File: src/rtl/inst_fetcher_pkg.sv
// Shared types and constants for the instruction fetch stage.
// Contents: instruction/address widths, default queue size, opcodes used by
// static prediction, the queue entry payload and immediate-decode helpers.
package inst_fetcher_pkg;

    localparam int unsigned INST_WIDTH         = 32;
    localparam int unsigned XLEN               = 32;
    localparam int unsigned IQ_CAP_BIT_DEFAULT = 3;

    localparam logic [6:0] OPCODE_JAL    = 7'b1101111;
    localparam logic [6:0] OPCODE_BRANCH = 7'b1100011;

    // One buffered instruction together with its fetch PC and prediction.
    typedef struct packed {
        logic [INST_WIDTH-1:0] inst;
        logic [XLEN-1:0]       pc;
        logic [XLEN-1:0]       pred_pc;
        logic                  taken;
    } iq_entry_t;

    // Sign-extended J-type immediate.
    function automatic logic [XLEN-1:0] j_imm(input logic [INST_WIDTH-1:0] inst);
        return {{11{inst[31]}}, inst[31], inst[19:12], inst[20], inst[30:21], 1'b0};
    endfunction

    // Sign-extended B-type immediate.
    function automatic logic [XLEN-1:0] b_imm(input logic [INST_WIDTH-1:0] inst);
        return {{19{inst[31]}}, inst[31], inst[7], inst[30:25], inst[11:8], 1'b0};
    endfunction

endpackage

File: src/rtl/inst_fetcher_if.sv
// Bus bundle of the fetch stage: instruction port towards the memory unit and
// the queue-head handshake towards the decoder.
//   master : fetch stage (drives mem_pc/mem_inst_req and out_*)
//   slave  : environment (memory unit + decoder)
interface inst_fetcher_if;
    import inst_fetcher_pkg::*;

    logic [XLEN-1:0]       mem_pc;
    logic                  mem_inst_req;
    logic                  mem_inst_ready;
    logic [INST_WIDTH-1:0] mem_inst_res;

    logic                  out_valid;
    logic [INST_WIDTH-1:0] out_inst;
    logic [XLEN-1:0]       out_pc;
    logic [XLEN-1:0]       out_pred_pc;
    logic                  out_pred_taken;
    logic                  dec_ready;

    modport master (
        output mem_pc, mem_inst_req,
        input  mem_inst_ready, mem_inst_res,
        output out_valid, out_inst, out_pc, out_pred_pc, out_pred_taken,
        input  dec_ready
    );

    modport slave (
        input  mem_pc, mem_inst_req,
        output mem_inst_ready, mem_inst_res,
        input  out_valid, out_inst, out_pc, out_pred_pc, out_pred_taken,
        output dec_ready
    );

endinterface

File: src/rtl/inst_fetcher_inst_queue.sv
// In-order circular instruction queue of depth 1<<CAP_BIT.
// Ports: clk, rst (async active-high); push/push_entry write at tail; pop
// advances head; flush empties the queue; head_entry is the oldest entry;
// count is the occupancy (0..depth); full flags count==depth.
// Callers must not push when full nor pop when empty.
module inst_fetcher_inst_queue
    import inst_fetcher_pkg::*;
#(
    parameter int unsigned CAP_BIT = IQ_CAP_BIT_DEFAULT
) (
    input  logic             clk,
    input  logic             rst,
    input  logic             push,
    input  logic             pop,
    input  logic             flush,
    input  iq_entry_t        push_entry,
    output iq_entry_t        head_entry,
    output logic [CAP_BIT:0] count,
    output logic             full
);

    localparam int unsigned DEPTH = 1 << CAP_BIT;

    iq_entry_t          mem [DEPTH];
    logic [CAP_BIT-1:0] head;
    logic [CAP_BIT-1:0] tail;

    // Pointers wrap naturally at CAP_BIT bits; flush leaves storage untouched.
    always_ff @(posedge clk or posedge rst) begin
        if (rst) begin
            head  <= '0;
            tail  <= '0;
            count <= '0;
            for (int i = 0; i < int'(DEPTH); i++) begin
                mem[i] <= '0;
            end
        end else if (flush) begin
            head  <= '0;
            tail  <= '0;
            count <= '0;
        end else begin
            if (push) begin
                mem[tail] <= push_entry;
                tail      <= tail + 1'b1;
            end
            if (pop) begin
                head <= head + 1'b1;
            end
            if (push && !pop) begin
                count <= count + 1'b1;
            end else if (pop && !push) begin
                count <= count - 1'b1;
            end
        end
    end

    assign head_entry = mem[head];
    assign full       = (count == (CAP_BIT+1)'(DEPTH));

endmodule

File: src/rtl/inst_fetcher.sv
// Instruction fetch stage: owns the fetch PC, requests instructions from the
// memory unit, computes the next PC and buffers fetched instructions for the
// decoder. A clear from the ROB flushes the queue and redirects the PC.
// Ports: clk_in, rst_in (async active-high), rdy_in (freezes all state when
// low), clear/clear_pc (ROB redirect), bus (inst_fetcher_if.master: memory
// instruction port and decoder queue-head handshake).
// Optional: define IFETCH_STATIC_PREDICT_EN to predict JAL and backward
// branches as taken; otherwise every instruction predicts pc+4, not taken.
module inst_fetcher
    import inst_fetcher_pkg::*;
#(
    parameter int unsigned     IQ_CAP_BIT = IQ_CAP_BIT_DEFAULT,
    parameter logic [XLEN-1:0] RESET_PC   = 32'h0
) (
    input  logic            clk_in,
    input  logic            rst_in,
    input  logic            rdy_in,
    input  logic            clear,
    input  logic [XLEN-1:0] clear_pc,
    inst_fetcher_if.master  bus
);

    logic [XLEN-1:0]     pc;
    logic [XLEN-1:0]     next_pc;
    logic                taken;
    logic [IQ_CAP_BIT:0] count;
    logic                full;
    logic                req;
    logic                accept;
    logic                pop;
    logic                flush;
    iq_entry_t           push_entry;
    iq_entry_t           head_entry;

    // Occupancy alone gates the request: a same-cycle pop does not free a slot.
    assign req    = !rst_in && !clear && !full;
    assign accept = req && bus.mem_inst_ready && rdy_in;
    assign pop    = (count != '0) && bus.dec_ready && rdy_in && !clear;
    assign flush  = clear && rdy_in;

    // Next-PC and taken prediction for the word currently returned by memory.
    always_comb begin
        next_pc = pc + 32'd4;
        taken   = 1'b0;
`ifdef IFETCH_STATIC_PREDICT_EN
        if (bus.mem_inst_res[6:0] == OPCODE_JAL) begin
            next_pc = pc + j_imm(bus.mem_inst_res);
            taken   = 1'b1;
        end else if (bus.mem_inst_res[6:0] == OPCODE_BRANCH && bus.mem_inst_res[31]) begin
            // Backward branches (negative offset) are assumed to be loops.
            next_pc = pc + b_imm(bus.mem_inst_res);
            taken   = 1'b1;
        end
`endif
    end

    // Fetch PC: redirect has priority, otherwise advance on an accepted fetch.
    always_ff @(posedge clk_in or posedge rst_in) begin
        if (rst_in) begin
            pc <= RESET_PC;
        end else if (rdy_in) begin
            if (clear) begin
                pc <= clear_pc;
            end else if (accept) begin
                pc <= next_pc;
            end
        end
    end

    assign push_entry = '{inst: bus.mem_inst_res, pc: pc, pred_pc: next_pc, taken: taken};

    inst_fetcher_inst_queue #(
        .CAP_BIT (IQ_CAP_BIT)
    ) u_queue (
        .clk        (clk_in),
        .rst        (rst_in),
        .push       (accept),
        .pop        (pop),
        .flush      (flush),
        .push_entry (push_entry),
        .head_entry (head_entry),
        .count      (count),
        .full       (full)
    );

    assign bus.mem_pc         = pc;
    assign bus.mem_inst_req   = req;
    assign bus.out_valid      = (count != '0);
    assign bus.out_inst       = head_entry.inst;
    assign bus.out_pc         = head_entry.pc;
    assign bus.out_pred_pc    = head_entry.pred_pc;
    assign bus.out_pred_taken = head_entry.taken;

endmodule

File: src/flat_wrapper.sv
// flat-port wrapper written by rule: the top's interface ports become plain ports
module inst_fetcher_flat import inst_fetcher_pkg::*;
#(
    parameter int unsigned     IQ_CAP_BIT = IQ_CAP_BIT_DEFAULT,
    parameter logic [XLEN-1:0] RESET_PC   = 32'h0
)
  (clk_in, rst_in, rdy_in, clear, clear_pc, bus_mem_pc, bus_mem_inst_req, bus_mem_inst_ready, bus_mem_inst_res, bus_out_valid, bus_out_inst, bus_out_pc, bus_out_pred_pc, bus_out_pred_taken, bus_dec_ready);
  inst_fetcher_if bus_i ();
  input  logic clk_in;
  input  logic rst_in;
  input  logic rdy_in;
  input  logic clear;
  input  logic [XLEN-1:0] clear_pc;
  output wire logic [$bits(bus_i.mem_pc)-1:0] bus_mem_pc;
  output wire logic [$bits(bus_i.mem_inst_req)-1:0] bus_mem_inst_req;
  input wire logic [$bits(bus_i.mem_inst_ready)-1:0] bus_mem_inst_ready;
  input wire logic [$bits(bus_i.mem_inst_res)-1:0] bus_mem_inst_res;
  output wire logic [$bits(bus_i.out_valid)-1:0] bus_out_valid;
  output wire logic [$bits(bus_i.out_inst)-1:0] bus_out_inst;
  output wire logic [$bits(bus_i.out_pc)-1:0] bus_out_pc;
  output wire logic [$bits(bus_i.out_pred_pc)-1:0] bus_out_pred_pc;
  output wire logic [$bits(bus_i.out_pred_taken)-1:0] bus_out_pred_taken;
  input wire logic [$bits(bus_i.dec_ready)-1:0] bus_dec_ready;
  assign bus_mem_pc = bus_i.mem_pc;
  assign bus_mem_inst_req = bus_i.mem_inst_req;
  assign bus_i.mem_inst_ready = bus_mem_inst_ready;
  assign bus_i.mem_inst_res = bus_mem_inst_res;
  assign bus_out_valid = bus_i.out_valid;
  assign bus_out_inst = bus_i.out_inst;
  assign bus_out_pc = bus_i.out_pc;
  assign bus_out_pred_pc = bus_i.out_pred_pc;
  assign bus_out_pred_taken = bus_i.out_pred_taken;
  assign bus_i.dec_ready = bus_dec_ready;
  inst_fetcher #(.IQ_CAP_BIT(IQ_CAP_BIT), .RESET_PC(RESET_PC)) u_core (.clk_in(clk_in), .rst_in(rst_in), .rdy_in(rdy_in), .clear(clear), .clear_pc(clear_pc), .bus(bus_i));
endmodule
File: config.mk
export PLATFORM = asap7
export DESIGN_NAME = inst_fetcher_flat
export DESIGN_NICKNAME = d
export VERILOG_FILES = /design/src/rtl/inst_fetcher_pkg.sv /design/src/rtl/inst_fetcher_if.sv /design/src/rtl/inst_fetcher_inst_queue.sv /design/src/rtl/inst_fetcher.sv /design/src/flat_wrapper.sv
export SDC_FILE = /design/constraint.sdc
export NUM_CORES = 2
export LEC_CHECK = 0
export BUFFER_PORTS_ARGS = -buffer_cell BUFx2_ASAP7_75t_R
export CAP_MARGIN = 5
export CORE_UTILIZATION = 45
export CORNER = BC
export DETAILED_ROUTE_END_ITERATION = 10
export PLACE_DENSITY_LB_ADDON = 0.2
export SYNTH_ARGS = -nofsm -noshare
export SYNTH_HDL_FRONTEND = slang
export SYNTH_SLANG_ARGS = --single-unit
File: constraint.sdc
# times in ps, capacitances in fF
create_clock -name clk_in -period 1800 [get_ports clk_in]
set_clock_uncertainty 10 [all_clocks]
set_input_delay 180 -clock clk_in [delete_from_list [all_inputs] [get_ports clk_in]]
set_output_delay 180 -clock clk_in [all_outputs]
set_load 2 [all_outputs]
# ---- Yosys cells after proc, flatten, opt, wreduce, memory -nomap -nowiden
# Cells that the tools add are included.
dict set report classes {
  order_cmp 3
  n_bitwise 3
  reduce_logical 23
  n_eq_ne 1
  add_sub_neg 5
  mux 15
}
# op count
set ops {}
lappend ops {{776-bit bitwise mux} 1}
lappend ops {{97-bit binary-select mux with 3-bit select} 1}
lappend ops {{97-bit demux with 3-bit select} 1}
lappend ops {{97-bit two-way mux} 3}
lappend ops {{32-bit two-way mux} 2}
lappend ops {{32-bit by 3-bit adder with 32-bit output (second input constant)} 1}
lappend ops {{3-bit two-way mux} 4}
lappend ops {{4-bit two-way mux} 3}
lappend ops {{1-bit logical AND} 11}
lappend ops {{4-bit greater-or-equal comparator (second input constant)} 2}
lappend ops {{3-bit inverter with 4-bit output} 2}
lappend ops {{3-bit by 1-bit adder with 3-bit output (second input constant)} 2}
lappend ops {{2-bit nonzero test} 3}
lappend ops {{1-bit logical NOT} 5}
lappend ops {{4-bit by 1-bit adder with 4-bit output (second input constant)} 1}
lappend ops {{4-bit == test (second input constant)} 1}
lappend ops {{4-bit by 1-bit less-than comparator with 1-bit output (second input constant)} 1}
lappend ops {{2-bit AND reduction} 2}
lappend ops {{4-bit nonzero test} 1}
lappend ops {{4-bit by 1-bit subtractor with 4-bit output (second input constant)} 1}
lappend ops {{3-bit nonzero test} 1}
lappend ops {{1-bit inverter} 1}
dict set report totals {
  inputBits 70
  output_inout_bits 131
  elab_cells 86
  reg_bits 818
}

# ---- Longest topological paths before layout
dict set report depth {
  depth_word 10
  depth_mapped 10
  ltp_nobuf 5
}

# ---- Hierarchy
# Synthesis repeated with hierarchy kept, for this count alone.
dict set report unflattened {
  hier_cells 4380
  area_unflattened_um2 641.214
}
# module cells_each instances area_per_inst_um2 seq_area_each_um2
set by_module_without_submodules {}
lappend by_module_without_submodules {inst_fetcher_inst_queue 4083 1 603.408 297.957}
lappend by_module_without_submodules {inst_fetcher 297 1 37.806 12.131}

# ---- Worst setup path after synthesis
# No wires, ideal clock.
dict set report synth_path {
  kind {input -> output}
  from {input clear}
  to {output bus_mem_inst_req}
  path_stages 4
  t_required_ps 1610.0
  setup_slack_ps 1360.4
  arrival_ps 249.6
  path_buffers 2
  path_cell_list {INVx1 -> BUFx2 -> BUFx2 -> AND2x2}
}
dict set report synth_via {
  elab_chain_len 3
}
# item line_no
set synth_lines {}
lappend synth_lines {{start, declared} flat_wrapper.sv:12} ;# input logic clear;
lappend synth_lines {{1-bit logical NOT} inst_fetcher.sv:36} ;# assign req = !rst_in && !clear && !full;
lappend synth_lines {{1-bit logical AND (2 in a row)} inst_fetcher.sv:36}
lappend synth_lines {{end, declared} flat_wrapper.sv:15} ;# output wire logic [$bits(bus_i.mem_inst_req)-1:0] bus_mem_inst_req;
# No other way between the ends.

# ---- Worst setup path after layout
dict set report layout_path {
  from {register u_core.u_queue.head[1]}
  to {output bus_out_inst[23]}
}
dict set report layout_via {
  elab_chain_len 4
}
# item line_no
set layout_lines {}
lappend layout_lines {{start, declared} inst_fetcher_inst_queue.sv:25} ;# logic [CAP_BIT-1:0] head;
lappend layout_lines {{start signal, assigned} inst_fetcher_inst_queue.sv:47} ;# head <= head + 1'b1;
lappend layout_lines {{3-bit inverter with 4-bit output (not written as such)} inst_fetcher_inst_queue.sv:57} ;# assign head_entry = mem[head];
lappend layout_lines {{97-bit binary-select mux with 3-bit select} inst_fetcher_inst_queue.sv:57}
lappend layout_lines {{97-bit two-way mux (not written as such) (2 in a row)} inst_fetcher_inst_queue.sv:57}
lappend layout_lines {{end, declared} flat_wrapper.sv:19} ;# output wire logic [$bits(bus_i.out_inst)-1:0] bus_out_inst;
# No other way between the ends. The select of a mux whose other input is x is not followed.

==> results.py <==
metrics = {
    "outcome": {
        "status": "finished, violations left",
        "failed_checks": "slew limit",
    },
    "placed_design": {
        "numPortBuffers": 199,
        "gp_congestion": 0.556,
        "dp_hpwl_mm": 8.45,
        "pre_cts_slack_ps": 1106,
        "dp.cells": 5409,
    },
    "power_and_ir_drop": {
        "cell_internal_pwr_mw": 1.32,
        "p_seq_share_pct": 35.5,
        "power.density_nw_per_um2": 2920,
        "switchingPower_uw": 660,
        "leakage_nw": 377,
        "p_clk_share_pct": 25.5,
        "peakVddDrop_mv": 1.39,
        "swShare_pct": 33.4,
        "combPwrFrac_pct": 39.1,
    },
    "floorplanning": {
        "start_util_pct": 45.4,
        "dieArea_um2": 1540,
        "ios": 201,
        "core.rowCount": 137,
        "coreArea_um2": 1380,
        "die_x_um": 39.3,
        "die_h_um": 39.3,
    },
    "worst_hold_path": {
        "hold_depth": 1,
        "hold_class": "flop to flop",
        "hold_start": "u_core.u_queue.mem[121]$_DFFE_PP0P_",
        "holdPathEnd": "u_core.u_queue.mem[121]$_DFFE_PP0P_",
    },
    "synth": {
        "synth-seq-cells": 794,
        "ys.flop_type": "DFFASRHQNx1",
        "yosysWarnings": 1,
        "syn_inst": 4427,
        "syn_area_per_cell_um2": 0.141,
        "yosysSeqAreaShare_pct": 48.2,
        "syn_area_um2": 625,
        "async_reset_ff_share_pct": 100,
        "synth.distinct_cells": 37,
    },
    "layout": {
        "final_cells": 5488,
        "final_core_util_pct": 49.3,
        "syn_to_final_growth_pct": 8.57,
        "n_fill_cell": 7189,
        "drive_above_1_share_pct": 32.1,
        "diodes": 0,
        "layout_common_cells": "794 x DFFASRHQNx1, 794 x TIEHIx1, 739 x NAND2x1",
        "fin_nets": 5182,
    },
    "route": {
        "finalWirelength_mm": 15.0,
        "vias": 43400,
        "wl_m2_mm": 5.85,
        "drt_iter0_drc": 960,
        "drt_first_pass_iters": 4,
        "via_per_inst": 7.91,
        "wl_per_cell_um": 2.73,
        "m4WireLength_mm": 1.44,
        "drtAntennaViolNets": 0,
        "drc_errors": 0,
        "wl_m3_mm": 7.33,
    },
    "grt": {
        "gr-usage-all-layers_pct": 11.4,
        "overflow": 0,
        "grt_pass1_wl_mm": 22.1,
        "grt_start_max_net_pins": 139,
        "grt_pass1_vias": 36900,
    },
    "timing": {
        "tns_ps": 0,
        "hold_ws_ps": 29.9,
        "tightestPinTransition_ps": 411,
        "setup-violations-final": 0,
        "min_period_ps": 738,
        "finalWorstSetupSlack_ps": 1062,
        "slew_headroom_pct": -28.5,
        "rsz0062_at_grt": "false",
        "hold_viol": 0,
        "drv_slew": 190,
        "fin_crit_sh_pct": 41.0,
        "fmax_ghz": 1.35,
    },
    "clocking": {
        "cts_hold_buf": 0,
        "cts_root_buf": "BUFx8",
        "cts_tree": "done",
        "clkTransAtPathRegs_ps": 14,
        "cts-buffers-inserted": 44,
        "cts_sinks": 794,
        "postCtsSetupBuffers": 0,
        "clk_path_buf_depth": 3,
        "cts_resized": 0,
        "clock_latency_ps": 80,
        "htreeDepth": 2,
    },
    "setup_path": {
        "end_kind": "primary output",
        "crit_path_max_fanout": 137,
        "r2r-end": "u_core.u_queue.mem[396]$_DFFE_PP0P_",
        "reg2regPathDepth": 6,
        "cp-start-kind": "flop",
        "worstPathRequired_ps": 1610,
        "r2r_slack_ps": 1371,
        "worstPathArrival_ps": 549,
        "path_class": "flop to primary output",
        "r2r-start": "u_core.u_queue.count[1]$_DFFE_PP0P_",
    },
    "run": {
        "drv_cap": 0,
    },
}
[metrics by stage]
| step | total power [mW] | instance area (µm²) |
|---|---|---|
| 2_1_floorplan | 1.37 | 660 |
| 3_3_place_gp | 1.48 | 660 |
| 3_5_place_dp | 1.48 | 660 |
| 4_1_cts | 1.98 | 678 |
| 5_1_grt | 2.04 | 678 |
| 6_report | 1.98 | 678 |
[cell usage after synthesis, types with 11 or more instances]
cell,count,area share (%)
AND2x2,132,1.8
AND3x1,25,0.35
AND4x1,11,0.18
AO21x1,343,4.8
AO22x1,16,0.34
AO31x2,44,1.6
BUFx2,379,4.4
DFFASRHQNx1,794,48
INVx1,433,3.0
NAND2x1,739,10
NOR2x1,162,2.3
OA211x2,288,5.4
OA21x2,691,11
OAI21x1,13,0.24
OR2x2,136,1.9
OR3x1,127,1.8
OR4x1,17,0.28
XNOR2x2,20,0.51
[logic make-up (layout without fill, tap and decap cells)]
group	after synthesis	count (layout)	synth area share, %
other	2	795	0.0140
AOI/OAI and AO/OA	1425	1425	24.4
DFF	794	794	48.2
buffers and inverters	822	747	7.68
xor gates and xnor gates	21	21	0.539
and+or+nand+nor	1363	1363	19.2
[worst max-delay path by stage]
stage / from / endpoint / slack [ps] / cells after the start
floorplan: rst_in / u_core.bus.mem_pc[0]$_DFFE_PP0P_ / 75 / 1
global placement: clear / u_core.u_queue.mem[397]$_DFFE_PP0P_ / 1108 / 7
detailed placement: clear / u_core.u_queue.mem[396]$_DFFE_PP0P_ / 1106 / 7
CTS: u_core.u_queue.head[1]$_DFFE_PP0P_ / bus_out_inst[3] / 1131 / 8
global route: u_core.u_queue.head[1]$_DFFE_PP0P_ / bus_out_inst[18] / 1120 / 8
finish: u_core.u_queue.head[1]$_DFFE_PP0P_ / bus_out_inst[23] / 1062 / 8
[sequential cells by signal, summed over array words and instances (netlist names)]
signal,count
u_core.bus.mem_pc,32
u_core.u_queue.count,4
u_core.u_queue.head,3
u_core.u_queue.mem,752
u_core.u_queue.tail,3
[critical path, stage by stage, from the launching register on]
cell and delay (ps):
DFFASRHQNx1 39, BUFx3 54, BUFx6f 51, BUFx6f 48, NAND2x1 52, OA211x2 26
OR3x1 14, OA21x2 17, BUFx2 16
[per-layer routing]
layer | GRT usage, % | part of all wire [%]
M2 | 28.7 | 39
M3 | 23.2 | 49
M4 | 2.04 | 9.6
M5 | 2.05 | 2.5
M6 | 0 | 0
M7 | 0 | 0
[final cells by class]
type / instances / area [µm²] / share of cell area, %
inverters: 434 / 19.1 / 2.81
clock inverters: 13 / 1.59 / 0.234
flip-flops and latches: 794 / 301 / 44.4
clock buffers: 66 / 16.5 / 2.44
repair buffers: 234 / 18.9 / 2.79
tie cells: 795 / 34.8 / 5.13
multi-input cells: 2809 / 277 / 40.8
well taps: 343 / 10.0 / 1.47
[power groups by stage]
stage | clock [mW] | combinational (mW) | sequential (mW)
2_1_floorplan | 0 | 0.643 | 0.728
3_3_place_gp | 0 | 0.772 | 0.713
3_5_place_dp | 0 | 0.771 | 0.713
4_1_cts | 0.508 | 0.774 | 0.701
5_1_grt | 0.525 | 0.807 | 0.706
6_report | 0.504 | 0.773 | 0.701
No activity file was read; power rests on OpenSTA's default activity.
